[src/rtl/bru_q.sv]
// Branch resolution unit with an in-order result queue and epoch-based squashing.
// Optional perf counters are enabled by defining BRU_Q_PERF_CNT_EN.
package bru_q_pkg;
  localparam int EPOCH_W = 2;
  localparam int ROB_W   = 5;
  localparam int PHYS_W  = 6;

  typedef enum logic [1:0] {
    UOP_ALU,
    UOP_BRANCH,
    UOP_JUMP,
    UOP_OTHER
  } uop_class_e;

  typedef enum logic [2:0] {
    BR_BEQ,
    BR_BNE,
    BR_BLT,
    BR_BGE,
    BR_BLTU,
    BR_BGEU
  } branch_type_e;

  typedef struct packed {
    uop_class_e          uop_class;
    branch_type_e        branch_type;
    logic                uses_rs1;
    logic                uses_rd;
    logic [31:0]         pc;
    logic [31:0]         imm;
    logic                pred_taken;
    logic [31:0]         pred_target;
    logic [EPOCH_W-1:0]  epoch;
    logic [ROB_W-1:0]    rob_idx;
    logic [PHYS_W-1:0]   prd_new;
  } rs_uop_t;
endpackage

module bru_q
  import bru_q_pkg::*;
#(
  parameter int DEPTH  = 4,
  parameter int PERF_W = 32
) (
  input  logic                       clk,
  input  logic                       rst_n,
  input  logic                       flush,
  input  logic [EPOCH_W-1:0]         cur_epoch,
  input  logic                       req_valid,
  output logic                       req_ready,
  input  rs_uop_t                    req_uop,
  input  logic [31:0]                rs1_val,
  input  logic [31:0]                rs2_val,
  output logic                       wb_valid,
  input  logic                       wb_ready,
  output logic                       wb_uses_rd,
  output logic [EPOCH_W-1:0]         wb_epoch,
  output logic [ROB_W-1:0]           wb_rob_idx,
  output logic [PHYS_W-1:0]          wb_prd_new,
  output logic [31:0]                wb_data,
  output logic [31:0]                wb_pc,
  output logic                       mispredict,
  output logic                       redirect_valid,
  output logic [31:0]                redirect_pc,
  output logic [$clog2(DEPTH+1)-1:0] count,
  output logic [PERF_W-1:0]          perf_br_cnt,
  output logic [PERF_W-1:0]          perf_mp_cnt
);

  localparam int PTR_W = $clog2(DEPTH);
  localparam int CNT_W = $clog2(DEPTH+1);

  typedef struct packed {
    logic               uses_rd;
    logic [EPOCH_W-1:0] epoch;
    logic [ROB_W-1:0]   rob_idx;
    logic [PHYS_W-1:0]  prd_new;
    logic [31:0]        data;
    logic [31:0]        pc;
    logic [31:0]        redirect_pc;
    logic               mispredict;
  } entry_t;

  entry_t           mem [DEPTH];
  entry_t           new_entry;
  entry_t           head;
  logic [PTR_W-1:0] wr_ptr, rd_ptr;

  logic        cond, taken;
  logic [31:0] pc_plus4, br_target, jalr_target, target;
  logic        head_stale, deq, pop, push;

  // Branch condition and target resolution for the incoming uop.
  always_comb begin
    // NOTE: every always_comb output gets a default first so no path leaves a latch.
    cond        = 1'b0;
    taken       = 1'b0;
    pc_plus4    = req_uop.pc + 32'd4;
    br_target   = req_uop.pc + req_uop.imm;
    jalr_target = (rs1_val + req_uop.imm) & ~32'd1;
    target      = pc_plus4;

    case (req_uop.branch_type)
      BR_BEQ:  cond = (rs1_val == rs2_val);
      BR_BNE:  cond = (rs1_val != rs2_val);
      BR_BLT:  cond = ($signed(rs1_val) <  $signed(rs2_val));
      BR_BGE:  cond = ($signed(rs1_val) >= $signed(rs2_val));
      BR_BLTU: cond = (rs1_val <  rs2_val);
      BR_BGEU: cond = (rs1_val >= rs2_val);
      default: cond = 1'b0;
    endcase

    case (req_uop.uop_class)
      UOP_BRANCH: begin
        taken  = cond;
        target = br_target;
      end
      UOP_JUMP: begin
        taken  = 1'b1;
        target = req_uop.uses_rs1 ? jalr_target : br_target;
      end
      default: begin
        taken  = 1'b0;
        target = pc_plus4;
      end
    endcase

    new_entry.uses_rd     = req_uop.uses_rd;
    new_entry.epoch       = req_uop.epoch;
    new_entry.rob_idx     = req_uop.rob_idx;
    new_entry.prd_new     = req_uop.prd_new;
    new_entry.data        = pc_plus4;
    new_entry.pc          = req_uop.pc;
    new_entry.redirect_pc = taken ? target : pc_plus4;
    new_entry.mispredict  = (taken != req_uop.pred_taken) ||
                            (taken && (target != req_uop.pred_target));
  end

  // Queue control: a stale head drains itself without waiting on the consumer.
  assign head       = mem[rd_ptr];
  assign head_stale = (count != '0) && (head.epoch != cur_epoch);
  assign wb_valid   = (count != '0) && !head_stale && !flush;
  assign deq        = wb_valid && wb_ready;
  assign pop        = deq || (head_stale && !flush);
  assign req_ready  = !flush && ((count < CNT_W'(DEPTH)) || pop);
  assign push       = req_valid && req_ready && (req_uop.epoch == cur_epoch);

  assign wb_uses_rd     = head.uses_rd;
  assign wb_epoch       = head.epoch;
  assign wb_rob_idx     = head.rob_idx;
  assign wb_prd_new     = head.prd_new;
  assign wb_data        = head.data;
  assign wb_pc          = head.pc;
  assign redirect_pc    = head.redirect_pc;
  assign mispredict     = wb_valid && head.mispredict;
  assign redirect_valid = deq && head.mispredict;

  // NOTE: the payload array carries no reset; validity lives entirely in count/pointers.
  always_ff @(posedge clk) begin
    if (push) mem[wr_ptr] <= new_entry;
  end

  always_ff @(posedge clk or negedge rst_n) begin
    if (!rst_n) begin
      wr_ptr <= '0;
      rd_ptr <= '0;
      count  <= '0;
    end else if (flush) begin
      wr_ptr <= '0;
      rd_ptr <= '0;
      count  <= '0;
    end else begin
      if (push) wr_ptr <= wr_ptr + PTR_W'(1);
      if (pop)  rd_ptr <= rd_ptr + PTR_W'(1);
      count <= count + CNT_W'(push) - CNT_W'(pop);
    end
  end

`ifdef BRU_Q_PERF_CNT_EN
  always_ff @(posedge clk or negedge rst_n) begin
    if (!rst_n) begin
      perf_br_cnt <= '0;
      perf_mp_cnt <= '0;
    end else begin
      if (deq)            perf_br_cnt <= perf_br_cnt + PERF_W'(1);
      if (redirect_valid) perf_mp_cnt <= perf_mp_cnt + PERF_W'(1);
    end
  end
`else
  assign perf_br_cnt = '0;
  assign perf_mp_cnt = '0;
`endif

endmodule

[config.mk]
export PLATFORM = ihp-sg13g2
export DESIGN_NAME = bru_q
export DESIGN_NICKNAME = d
export VERILOG_FILES = /design/src/rtl/bru_q.sv
export SDC_FILE = /design/constraint.sdc
export NUM_CORES = 1
export LEC_CHECK = 0
export BUFFER_PORTS_ARGS = -buffer_cell sg13g2_buf_4
export CAP_MARGIN = 0
export CORE_MARGIN = 20
export CORE_UTILIZATION = 36
export DETAILED_ROUTE_END_ITERATION = 7
export HOLD_SLACK_MARGIN = 0.12
export SLEW_MARGIN = 15
export SYNTH_ARGS = -nofsm -noshare
export SYNTH_HDL_FRONTEND = slang
export SYNTH_SLANG_ARGS = --single-unit
[constraint.sdc]
create_clock -name clk -period 4.8 [get_ports clk]
set_clock_uncertainty 0.15 [all_clocks]
set_input_delay 0 -clock clk [delete_from_list [all_inputs] [get_ports clk]]
set_output_delay 0 -clock clk [all_outputs]
set_load 0.02 [all_outputs]
# Word-level counts from Yosys, hierarchy flattened
# Memories as Yosys holds them, arrays and structs flattened.
# Index checks and enable logic that the tools add are counted.
# totals
reg_bits	7
mem_bits_rw	444
input_bits	188
output_inout_bits	181
elab_cells	61
memories	1
# op_classes
add_sub_neg	7
magnitude_cmp	5
eq_ne	13
n_mux	12
n_reduce_logical	20
# mem_list
name	depth	width	rd	rd_clocked_by_memory_dff	wr	line_no	rtl
mem	4	111	1	0	1	84	entry_t mem [DEPTH];
# ops
op	count
adder 32 bit	2
>= comparator 32 bit	2
< comparator 32 bit	2
two-way mux 32 bit	2
!= test 32 bit	2
case mux 32 bit (2 select lines)	1
adder 32 x 3 -> 32 bit (second input constant)	1
== test 32 bit	1
logical AND 1 bit	11
two-way mux 2 bit	4
== test 3 x 2 -> 1 bit (second input constant)	2
== test 3 bit (second input constant)	2
case mux 1 bit (6 select lines)	1
adder 2 x 1 -> 2 bit (second input constant)	2
nonzero test 2 bit	2
adder 3 x 1 -> 3 bit	1
== test 3 x 1 -> 1 bit (second input constant)	1
logical NOT 3 bit	1
logical OR 1 bit	3
< comparator 3 bit (second input constant)	1
two-way mux 3 bit	1
nonzero test 3 bit	1
subtractor 3 x 1 -> 3 bit	1
== test 2 x 1 -> 1 bit (second input constant)	1
7 further kinds	9

# Logic depth before layout (Yosys ltp)
# Gate-level depths: netlist (run 1).
# An unclocked memory read counts as a cell.
# depth
depth_word	15
ltp_mapped	20
depth_no_buf	14

# Least setup slack after synthesis (run 1)
# No wires, ideal clock.
# synth_path
path_type	flip-flop to flip-flop
start	register rd_ptr[0]
end	memory mem[0][20] (netlist name)
arrival_ns	2.229
path_slack_ns	2.299
path_stages_with_launch	15
path_buffers	5
synth_period_minus_slack_ns	2.501
cell_sequence	dfrbpq_1 -> buf_1 -> mux4_1 -> xnor2_1 -> nand2_1 -> o21ai_1 -> buf_1 -> o21ai_1 -> and2_1 -> buf_1 -> nor2b_1 -> nor2b_1 -> buf_1 -> buf_1 -> mux2_1
# synth_via
elab_chain_len	14
word_cells_on_any_way	15
classes_between	eq/ne (1); mux (2); reduce/logical (11); memory (1)
# synth_lines
element	line_no	rtl
from (decl)	87	logic [PTR_W-1:0] wr_ptr, rd_ptr;
from (signal assigned)	174	if (pop) rd_ptr <= rd_ptr + PTR_W'(1);
memory (4 x 111 bit) (*)	-	
named net wb_epoch[1]	57	output logic [EPOCH_W-1:0] wb_epoch,
!= test 2 bit (*)	141	assign head_stale = (count != '0) && (head.epoch != cur_epoch);
logical AND 1 bit (*)	141	
logical NOT 1 bit	142	assign wb_valid = (count != '0) && !head_stale && !flush;
logical AND 1 bit (2 in a row)	142	
logical AND 1 bit	143	assign deq = wb_valid && wb_ready;
logical OR 1 bit (*)	144	assign pop = deq || (head_stale && !flush);
logical OR 1 bit (*)	145	assign req_ready = !flush && ((count < CNT_W'(DEPTH)) || pop);
logical AND 1 bit (*)	145	
named net req_ready	50	output logic req_ready,
logical AND 1 bit (*) (2 in a row)	146	assign push = req_valid && req_ready && (req_uop.epoch == cur_epoch);
two-way mux 1 bit (*)	160	if (push) mem[wr_ptr] <= new_entry;
two-way mux 1 bit (not written as such) (*)	160	
to (decl)	84	
# Mark *: on every way through the listed nets, which the timed path passes. The rest lies on a longest branch.

# Worst setup path in the final report (run 1)
# layout_path
start	input port req_uop[83] (netlist name)
end	memory mem[2][0] (netlist name)
# layout_via
elab_chain_len	6
word_cells_on_any_way	7
classes_between	add/sub (2); eq/ne (1); mux (2); reduce/logical (2)
# layout_lines
element	line_no	rtl
from (decl)	51	input rs_uop_t req_uop,
adder 32 bit	99	br_target = req_uop.pc + req_uop.imm;
two-way mux 32 bit	120	target = req_uop.uses_rs1 ? jalr_target : br_target;
case mux 32 bit (2 select lines) (*)	113	case (req_uop.uop_class)
!= test 32 bit (*)	136	(taken && (target != req_uop.pred_target));
logical AND 1 bit (*)	136	
logical OR 1 bit (*)	135	new_entry.mispredict = (taken != req_uop.pred_taken) ||
# Every way passes the cells marked *; elsewhere a longest branch is shown, timed or not.

==> results of run 1 <==
==> layout make-up <==
| cell class | instances | area [um^2] | share of cell area |
|---|---|---|---|
| tie cells | 500 | 3630 | 0.0591 |
| repair buffers | 633 | 7570 | 0.123 |
| clock buffers | 66 | 2990 | 0.0487 |
| inverters | 85 | 466 | 0.00759 |
| multi-input cells | 2119 | 25100 | 0.408 |
| flip-flops and latches | 443 | 21700 | 0.353 |
==> sequential cells by signal, summed over array words and instances (netlist names) <==
signal,cells
mem,436
count,3
rd_ptr,2
wr_ptr,2
==> worst min-delay path by stage <==
stage / endpoint / cells past startpoint / slack, ps / startpoint
finish: mem[0][72] / 2 / 130 / mem[0][72]
global route: mem[3][97] / 3 / 120 / req_uop[0]
CTS: mem[2][37] / 3 / 120 / req_uop[82]
detailed placement: redirect_valid / 3 / 50 / wb_ready
global placement: redirect_valid / 3 / 50 / wb_ready
floorplan: count[0] / 0 / -50 / rst_n
==> worst max-delay path, cell delays in order <==
cell	delay (ps)
dlygate4sd3_1	370
buf_4	120
buf_1	170
nand4_1	360
nor4_2	290
nand4_1	520
nor3_1	270
xnor2_1	350
nand2b_1	160
nand4_1	210
xnor2_1	120
and4_1	180
and4_1	180
nand4_1	140
nor4_2	240
dlygate4sd3_1	490
o21ai_1	80
==> metrics by stage <==
stage,instances,utilization,hold slack [ps]
final,3846,0.442,131
after global routing,3846,0.442,123
after CTS,3846,0.442,121
after detailed placement,3696,0.411,54.0
after global placement,3696,0.411,54.7
after floorplan,3556,-,-54.5
==> kinds of logic after synthesis <==
family,after synthesis
mux,284
other cells,2
simple gates,963
buf+inv,494
flops,443
xor+xnor,194
compound gates,678
==> power by group through the flow <==
stage	Combinational, mW	Clock, mW	Sequential (mW)
after floorplan	2.33	0	5.93
after global placement	2.94	0	5.99
after detailed placement	2.96	0	6.00
after CTS	3.73	3.12	5.96
after global routing	3.96	3.26	6.00
final	3.67	3.10	5.96
==> what timing repair did <==
action,4_1_cts,5_1_grt
hold buffers,84,0
setup buffers,0,0
hold endpoints to repair,261,0
==> layout by cell type, fill, tap and decap left out, drive strengths merged, types with 53 or more instances in the layout <==
master and n:
a221oi 74, nor3 67, xnor2 114, tiehi 436
xor2 80, dfrbpq 443, mux2 175, inv 85
nor2 150, tielo 64, buf 615, a21oi 100
o21ai 418, nand3 66, dlygate4sd3 84, nand2b 53
mux4 109, nand2 405
==> layer usage <==
layer / part of all wire / up-vias
Metal1: - / 12100
Metal4: 0.034 / 18
Metal2: 0.49 / 11200
Metal3: 0.48 / 533
Metal5: 0.00037 / -
==> results summary, run 1 <==
STA classifies the critical path startpoint as an input pin. The number of max-fanout violations in the final report came out at 0. Summed over all nets, the switching power comes to around 3.0 mW. The number of vias per cell came out at 6.19. The total number of H-tree levels is 3.

The area growth from synthesis to layout is 21.1%. The standard-cell row count came out at just under 100. The antenna violation net count after detailed routing came out at 0. The number of sinks handled by clock tree synthesis came out at 443. Each instance of the synthesized netlist takes up on average about 17 um^2.

The initial core utilization came out at 0.365. The data required time at the worst endpoint came out at 4820 ps. The startpoint identified for the worst register-to-register timing path is rd_ptr[0]. In the global route stage, Metal3 resource usage came out at 0.163. After detailed routing, the number of remaining DRC violations is 0.

With fillers left out, the area of the finished cells amounts to ~0.061 mm^2. Clock tree synthesis selected as its root buffer the cell buf_16. The achievable frequency came out at 0.235 GHz. The final route contains ~24000 vias.

The combinational fraction of design power is 0.288. The post-synthesis simple-gate area fraction is 0.160. After global routing, the most crowded layer is Metal2. The count of endpoints failing setup in the final report came out at 0. For the final routed database, the setup TNS stands at 0 ps. The worst relative slew slack is 0.751. The sequential cell area fraction in the yosys report is 0.428. The portion of netlist area occupied by mux cells is 0.144. The clock reaches the later pin of the worst-skew pair after ~290 ps. Summed over all nets, wire length on Metal3 after detailed routing comes to 61.4 mm. The maximum clock insertion buffer count came out at 3.

At the end of routability-driven placement, the weighted congestion stood at 0.567. After detailed routing, the average wire length per cell comes to 33.3 um. The pre-CTS setup slack is 1100 ps.

Yosys attributes the largest share of cell area to dfrbpq_1 43%, mux4_1 8.2%, o21ai_1 7.5%. The routed design has between 100 and 150 mm of wire. The combined global-route utilization of all metal layers is 0.0938. The number of antenna cells inserted is 0. The largest net degree at the start of global routing came out at 9.

The critical path is of the input pin to flop type. Buffers inserted during clock tree synthesis total 65. The post-route total power came out at 12.7 mW.

Of the total synthesized cell area, the portion taken by XOR and XNOR cells is 0.0555. Across the VDD grid, the largest voltage drop is between 0.006 and 0.007 V. Yosys instantiated no cell more often than dfrbpq_1. In this run the worst setup path begins at req_uop[83]. The biggest area contributor in the post-synthesis netlist is dfrbpq_1.

In the synthesized netlist, the cells that appear most often are 443 x dfrbpq_1, 418 x o21ai_1, 405 x nand2_1. The die covers between 0.15 and 0.2 mm^2. Setup repair after global routing left no endpoint under its margin. In the post-route analysis, the smallest setup slack over all paths is between 500 and 600 ps. After clock tree synthesis, the clock-pin slew on the worst setup and hold paths is approximately 20 ps. The post-cts resize count is 0.

The floorplan core area came out at around 0.14 mm^2. The via count of the first global-routing pass came to between 20000 and 25000. The pre-antenna-repair detailed-routing pass consisted of 5 iterations. The internal power summed over all cells came out at just under 10 mW. The portion of total power attributed to sequential cells is 0.468. The total count of hold-check failures in the final report is 0. The number of slew-limit violations in the final report is 0. In the global route stage, Metal4 resource usage came out at 0.00243. The worst register-to-register path ends at mem[1][35]. The flow ran to the end, and the final reports show no timing, DRC or antenna violations. Power spread over the standard cell area amounts to slightly above 200 mW/mm^2.

TritonCTS built the clock tree. The warning count from the yosys run is 1. The global-route wire length before repair is between 150 and 200 mm. The maximum fanout count along the critical path came out at 7. The synthesized design contains about 440 register bits. The count of routing violations after the opening detailed-route iteration is roughly 1300. The I/O pin total came out at between 300 and 400. The post-route clock period utilization came out at 0.886. The post-synthesis cell area came out at between 0.05 and 0.06 mm^2. The post-synthesis cell count is approximately 3100. STA classifies the critical path endpoint as a flop. The number of port buffers came out at 304. The arrival time of data at the critical path endpoint is 4270 ps. The top-area cell type share of the netlist area is 0.428. For the worst flop-to-flop path, the logic depth is 15.

The minimum clock period after layout is around 4300 ps. The total congestion overflow after global routing came out at 0. The switching part of the total power is 0.239. The total number of tap cells came out at 0.

The area fraction in compound gates after synthesis was 0.134. In this run the worst setup path terminates at mem[2][0]. The Metal2 track demand over resource in global routing came out at 0.215. The fill cell instance count of the final layout came out at 8244. Summed over all cells, the static leakage comes to about 5200 nW. The main combinational cell family by area after synthesis is simple AND/OR/NAND/NOR gates. The pin slew with the least headroom to its limit is around 620 ps. The share of layout cells above drive strength 1 came out at 0.101.

The die extent in x came out at approximately 420 um. The initial antenna violation count is 0. The worst hold path belongs to the class flop to flop. The routed length on Metal2 is between 60 and 70 mm.

The placed instance area is ~0.057 mm^2. The primary flip-flop cell chosen by synthesis mapping is dfrbpq_1. After detailed routing, the Metal4 layer carries 4.35 mm of wire. The netlist uses 40 different library cells. The max-capacitance violation count is 0. At the end of the flow, the number of nets in the layout was between 4000 and 5000. The clock share of power came out at 0.243. The die is about 420 um tall. The worst reg-to-reg setup slack came out at about 1200 ps. The wire-length estimate of the detail-placed layout is ~110 mm.
Power figures use the tool's default switching activity.
==> inputs of run 2 (changes only) <==
- CORE_UTILIZATION: 36 -> 30
==> results summary, run 2 (synthesized netlist as in run 1, its figures left out) <==
The internal power summed over all cells is 9.68 mW (about the same). The clock share of power came to 0.241 (was 0.243). The critical path's largest stage delay came out at 490 ps (was 520 ps). The maximum VDD drop came out at 0.00663 V (was 0.00698 V). The type of origin of the critical path is an input pin (unchanged).

The data required time at the worst endpoint was 4810 ps (was 4820 ps). The standard-cell row count was 108 (was 98). The register ranked first by flip-flop count is mem (unchanged). The antenna violation net count after detailed routing is 0 (unchanged). The number of vias per cell is 6.18 (was 6.19).

Registers with the most flip-flops: mem (436), count (3) (unchanged). The routed length per placed instance is 34.9 um (was 33.3 um). The number of port buffers came to 304 (unchanged). The maximum fanout count along the critical path came to 6 (was 7). The arrival time of data at the critical path endpoint came out at 4530 ps (was 4270 ps). The leakage power summed over all cells came out at 7020 nW (was 5210 nW). The clock slew seen by the registers of the worst setup and hold paths came to 20 ps (about the same). The post-route clock period utilization came to 0.941 (was 0.886).

Run status: complete, no violations (unchanged). The maximum clock insertion buffer count was 3 (unchanged). The placed instance area is 0.0571 mm^2 (about the same).

The worst reg-to-reg setup slack came to 1140 ps (was 1210 ps). The Metal4 wire length came to 3.53 mm (was 4.35 mm). The class of the worst hold path is flop to flop (unchanged). The largest net degree at the start of global routing is 9 (unchanged). The cell area after layout was 0.0614 mm^2 (about the same). The switching part of the total power came out at 0.245 (was 0.239).

The count of endpoints failing setup in the final report came out at 0 (unchanged). The pin slew with the least headroom to its limit came to 778 ps (was 625 ps). The insertion delay to the later sink of the worst-skew pair was 290 ps (about the same).

The total number of tap cells is 0 (unchanged). The layout overhead on the synthesized area is 21.1% (about the same). The die extent in x is 451 um (was 415 um).

The clock tree from TritonCTS is built (unchanged). The leading cell type in the layout, fill and taps excluded was dfrbpq_1 (unchanged). The type of the setup path with the least slack is input pin to flop (unchanged). The count of buffer and inverter cells on the critical path is 6 (was 4). The critical path endpoint category is a flop (unchanged). The root cell of the clock tree is buf_16 (unchanged). The length of the first detailed-routing pass in iterations is 5 (unchanged). The number of flip-flops in the largest register came out at 436 (unchanged).

The cell type of the slowest stage on the worst timing path is dlygate4sd3_1 (was nand4_1). The post-cts resize count is 0 (unchanged). The height of the chip is 451 um (was 415 um).

The achievable frequency is 0.221 GHz (was 0.235 GHz). The combined global-route utilization of all metal layers came out at 0.0829 (was 0.0938). The number of sinks handled by clock tree synthesis came to 443 (unchanged). The count of routing violations after the opening detailed-route iteration was 1194 (was 1276).

The fill cell instance count of the final layout was 10500 (was 8244). The floorplan core area is 0.168 mm^2 (was 0.139 mm^2). The initial antenna violation count came out at 0 (unchanged). The routed wire length on Metal3 came to 64.1 mm (was 61.4 mm). Crit-path cells: dlygate4sd3_1, dlygate4sd3_1, buf_4, buf_1, or2_1, nor2b_1, a21o_1, a22oi_1, a21oi_2, a221oi_1, a21oi_2, o21ai_1, xnor2_1, a221oi_1, xor2_1, nand4_1, nor4_2, dlygate4sd3_1, o21ai_1, dlygate4sd3_1 (was dlygate4sd3_1, buf_4, buf_1, nand4_1, nor4_2, nand4_1, nor3_1, xnor2_1, nand2b_1, nand4_1, xnor2_1, and4_1, and4_1, nand4_1, nor4_2, dlygate4sd3_1, o21ai_1). The total detailed-routing wirelength came to 134 mm (was 128 mm). The pre-CTS setup slack is 1040 ps (was 1100 ps). The share of layout cells above drive strength 1 is 0.101 (about the same). Unrepaired setup endpoints after global routing: false (unchanged).

The HPWL reported at the end of detailed placement came out at 113 mm (was 106 mm). The worst relative slew slack is 0.690 (was 0.751). The final worst-path setup slack is 284 ps (was 549 ps). The combinational fraction of design power is 0.294 (was 0.288). The via count of the routed design is 23800 (about the same). The DRC violation count after routing is 0 (unchanged). The initial core utilization came out at 0.302 (was 0.365).

The kind of cell adding the most delay to the critical path is buffers and inverters (was simple AND/OR/NAND/NOR gates). The number of antenna cells inserted came out at 0 (unchanged). The total negative setup slack was 0 ps (unchanged). The die footprint came out at 0.204 mm^2 (was 0.173 mm^2).

The number of slew-limit violations in the final report came out at 0 (unchanged). The max-capacitance violation count came to 0 (unchanged). The via count of the first global-routing pass is 24200 (about the same).

The most used cell along the critical path was dlygate4sd3_1 (was nand4_1). The number of clock buffers inserted by TritonCTS came out at 65 (unchanged). The I/O pin total is 369 (unchanged). The total congestion overflow after global routing came to 0 (unchanged).

The total count of hold-check failures in the final report is 0 (unchanged). The routability-driven placement congestion ratio came out at 0.548 (was 0.567). The net switching power came out at 3.14 mW (was 3.04 mW). The minimum clock period after layout was 4520 ps (was 4250 ps). The global-route wire length before repair is 192 mm (was 185 mm). The number of nets in the layout is 4035 (unchanged). Most frequent cells in the layout: 443 x dfrbpq_1, 436 x tiehi, 418 x o21ai_1 (unchanged). The number of max-fanout violations in the final report came out at 0 (unchanged).

The ratio of total power to cell area came out at 209 mW/mm^2 (was 207 mW/mm^2). The total number of H-tree levels came out at 3 (unchanged). The portion of total power attributed to sequential cells came out at 0.465 (was 0.468). The routed length on Metal2 came out at 66.5 mm (was 62.2 mm).
run 2: cell types whose count changed in the layout (fill, tap and decap cells not counted), sizes merged:
cell and change:
buf +3, dlygate4sd3 -3
run 2: final timing paths:
| check | start | to | cells past startpoint |
|---|---|---|---|
| hold reg to reg | mem[3][81] | mem[3][81] | 2 |
| hold / removal | mem[3][81] | mem[3][81] | 2 |
| max in group asynchronous | rst_n | wr_ptr[0] | 3 |
| min in group asynchronous | rst_n | rd_ptr[0] | 3 |
| setup / recovery | req_uop[89] | mem[0][0] | 20 |
| setup reg to reg | rd_ptr[0] | mem[3][26] | 14 |
run 2: per-stage QoR:
step	cells	power (mW)	utilization	hold WS, ps
detailed placement	3695	9.06	0.340	58.0
global placement	3695	9.02	0.340	54.3
global route	3846	13.3	0.366	125
floorplan	3556	8.27	-	-54.5
finish	3846	12.8	0.366	130
CTS	3839	12.9	0.366	122
run 2: tightest hold or removal path, stage by stage, from the launching register on:
cell,delay [ps]
dfrbpq_1,170
nand2_1,40
o21ai_1,40
run 2: layout make-up:
class	count	area (um^2)	share of cell area
multi-input combinational	2119	25100	0.408
clock buffer	66	2990	0.0487
tie	500	3630	0.0591
sequential	443	21700	0.353
timing repair buffer	633	7540	0.123
inverter	85	466	0.00759
run 2: routing by layer:
layer / up-vias / part of all wire / global-route usage
Metal1: 12100 / - / -
Metal2: 11100 / 0.50 / 0.190
Metal3: 479 / 0.48 / 0.144
Metal4: 6 / 0.026 / 0.00199
Metal5: - / 0.00028 / 0
run 2: timing repair:
item	CTS	global route
endpoints found under the setup margin	0	1
setup buffers	0	4
hold buffers	78	3
endpoints found under the hold margin	252	9
run 2: power groups by stage:
stage | clock network, mW | logic [mW] | registers [mW]
after global routing | 3.23 | 4.07 | 6.01
after floorplan | 0 | 2.33 | 5.93
final | 3.09 | 3.77 | 5.97
after global placement | 0 | 3.03 | 5.99
after CTS | 3.11 | 3.84 | 5.97
after detailed placement | 0 | 3.05 | 6.00
==> inputs of run 3 (changes only) <==
- CORE_UTILIZATION: 30 -> 64
- PLACE_DENSITY: unset -> 0.88
==> results summary, run 3 (synthesized netlist as in run 1, its figures left out) <==
The data required time at the worst endpoint came out at 4810 ps (about the same). The number of clock buffers inserted by TritonCTS came to 65 (unchanged). The insertion delay to the later sink of the worst-skew pair came to 290 ps (about the same).

The total congestion overflow after global routing is 0 (unchanged). The number of sinks handled by clock tree synthesis came out at 443 (unchanged). The total detailed-routing wirelength came to 133 mm (was 134 mm). The I/O pin total was 369 (unchanged). The maximum clock insertion buffer count came out at 3 (unchanged). The number of nets in the layout came out at 4022 (was 4035). The kind of cell adding the most delay to the critical path is compound AO/OA/AOI/OAI gates (was buffers and inverters). Crit-path cells: dlygate4sd3_1, buf_4, buf_1, xnor2_1, nor2_1, a221oi_1, a21o_1, a21oi_2, a221oi_1, a21oi_2, o21ai_1, xnor2_1, a221oi_1, xor2_1, nand4_1, nor4_2, dlygate4sd3_1, o21ai_1, dlygate4sd3_1 (was dlygate4sd3_1, dlygate4sd3_1, buf_4, buf_1, or2_1, nor2b_1, a21o_1, a22oi_1, a21oi_2, a221oi_1, a21oi_2, o21ai_1, xnor2_1, a221oi_1, xor2_1, nand4_1, nor4_2, dlygate4sd3_1, o21ai_1, dlygate4sd3_1). The post-route clock period utilization is 0.922 (was 0.941). The minimum clock period after layout is 4420 ps (was 4520 ps).

The via count of the first global-routing pass is 25200 (was 24200). The largest net degree at the start of global routing came to 9 (unchanged). The number of antenna cells inserted is 0 (unchanged). The cell type of the slowest stage on the worst timing path was dlygate4sd3_1 (unchanged). The number of buffers added to fix hold violations after cts came out at 74 (was 78). The arrival time of data at the critical path endpoint came out at 4430 ps (was 4530 ps). The achievable frequency came to 0.226 GHz (was 0.221 GHz).

The number of port buffers is 304 (unchanged). The global-route wire length before repair is 196 mm (was 192 mm). The register ranked first by flip-flop count was mem (unchanged). The routability-driven placement congestion ratio came out at 0.578 (was 0.548). The type of the setup path with the least slack was input pin to flop (unchanged). The height of the chip came out at 322 um (was 451 um).

The combined global-route utilization of all metal layers is 0.163 (was 0.0829). The total number of H-tree levels came out at 3 (unchanged). The length of the first detailed-routing pass in iterations was 5 (unchanged). Registers with the most flip-flops: mem (436), count (3) (unchanged). The leakage power summed over all cells is 1540 nW (was 7020 nW). The layout overhead on the synthesized area came out at 20.7% (was 21.1%).

The clock tree from TritonCTS was built (unchanged). The share of layout cells above drive strength 1 came out at 0.101 (about the same). The number of slew-limit violations in the final report was 0 (unchanged). The routed length per placed instance came out at 34.8 um (was 34.9 um). The ratio of total power to cell area is 208 mW/mm^2 (was 209 mW/mm^2). The total count of hold-check failures in the final report came to 0 (unchanged). The clock slew seen by the registers of the worst setup and hold paths is 30 ps (was 20 ps). The die footprint is 0.103 mm^2 (was 0.204 mm^2). The number of placed instances with taps included was 3690 (was 3695). Unrepaired setup endpoints after global routing: false (unchanged).

The number of flip-flops in the largest register was 436 (unchanged). The maximum VDD drop is 0.0112 V (was 0.00663 V). The floorplan core area came to 0.0776 mm^2 (was 0.168 mm^2).

The count of endpoints failing setup in the final report is 0 (unchanged). The total number of tap cells came out at 0 (unchanged). The count of buffer and inverter cells on the critical path came out at 5 (was 6). The post-CTS setup buffer count is 0 (unchanged).

Most frequent cells in the layout: 443 x dfrbpq_1, 436 x tiehi, 418 x o21ai_1 (unchanged). The pin slew with the least headroom to its limit was 572 ps (was 778 ps). The fill cell instance count of the final layout came out at 2736 (was 10500). The number of vias per cell came out at 6.82 (was 6.18). The critical path's largest stage delay came out at 450 ps (was 490 ps).

The sequential cell area is 0.0217 mm^2 (unchanged). The multi-input logic area came to 0.0251 mm^2 (unchanged). Run status: complete, no violations (unchanged).

The DRC violation count after routing came out at 0 (unchanged). The critical path endpoint category was a flop (unchanged). The count of routing violations after the opening detailed-route iteration is 2349 (was 1194). The worst relative slew slack is 0.772 (was 0.690). The total negative setup slack is 0 ps (unchanged). The count of non-filler cells in the finished layout is 3834 (was 3846). The die extent in x is 322 um (was 451 um).

The number of max-fanout violations in the final report came out at 0 (unchanged). The antenna violation net count after detailed routing is 0 (unchanged). The type of origin of the critical path was an input pin (unchanged).

The root cell of the clock tree was buf_16 (unchanged). The initial antenna violation count is 0 (unchanged). The via count of the routed design is 26100 (was 23800). The initial core utilization came out at 0.654 (was 0.302). The maximum fanout count along the critical path is 8 (was 6).

The leading cell type in the layout, fill and taps excluded is dfrbpq_1 (unchanged). The post-cts resize count came to 0 (unchanged). The standard-cell row count came to 73 (was 108). The max-capacitance violation count came out at 0 (unchanged). The HPWL reported at the end of detailed placement came out at 99.2 mm (was 113 mm). The class of the worst hold path is flop to flop (unchanged).
[run 3: cell count changes in the layout (fill, tap and decap cells not counted), sizes merged]
cell and delta:
inv +2, dlygate4sd3 -4, buf -10
[run 3: stage by stage]
stage                     cell area [um^2]  total power [mW]   util  worst slack, ps  hold slack (ps)
after floorplan                      54300              8.27      -             2300            -54.5
after global placement               57000              8.78  0.735             1490             53.4
after detailed placement             57000              8.88  0.735             1340             58.8
after CTS                            61200              12.7  0.789              591              121
after global routing                 61300              13.1  0.789              201              118
final                                61300              12.8  0.789              375              131
[run 3: tightest hold or removal path, cell delays in order, from the launching register on]
cell and delay [ps]:
dfrbpq_1 180, nand2_1 40, o21ai_1 40
[run 3: power by group]
part           internal, mW  switching (mW)
logic                  1.90            1.78
clock network          1.97            1.10
registers              5.77           0.237
[run 3: final timing paths]
kind	start	endpoint	slack, ps	depth (start not counted)
min reg2reg	mem[3][83]	mem[3][83]	130	2
max reg2reg	rd_ptr[0]	mem[1][85]	1320	14
min in group asynchronous	rst_n	wr_ptr[0]	530	3
min	mem[3][83]	mem[3][83]	130	2
max in group asynchronous	rst_n	count[0]	3380	4
max	req_uop[83]	mem[2][0]	380	19
[run 3: per-layer routing]
layer	share of wire	vias up	wire [um]	GRT usage
Metal5	0.0030	-	400	0
Metal4	0.096	37	12800	0.0176
Metal3	0.41	1686	54600	0.238
Metal2	0.49	12300	65500	0.416
Metal1	-	12100	-	-
[run 3: area by class of cell]
type                            instances  area share
Clock buffer                           65      0.0481
Clock inverter                          2    0.000267
Sequential cell                       443       0.354
Tie cell                              500      0.0592
Multi-Input combinational cell       2119       0.409
Inverter                               85     0.00761
Timing Repair Buffer                  620       0.121
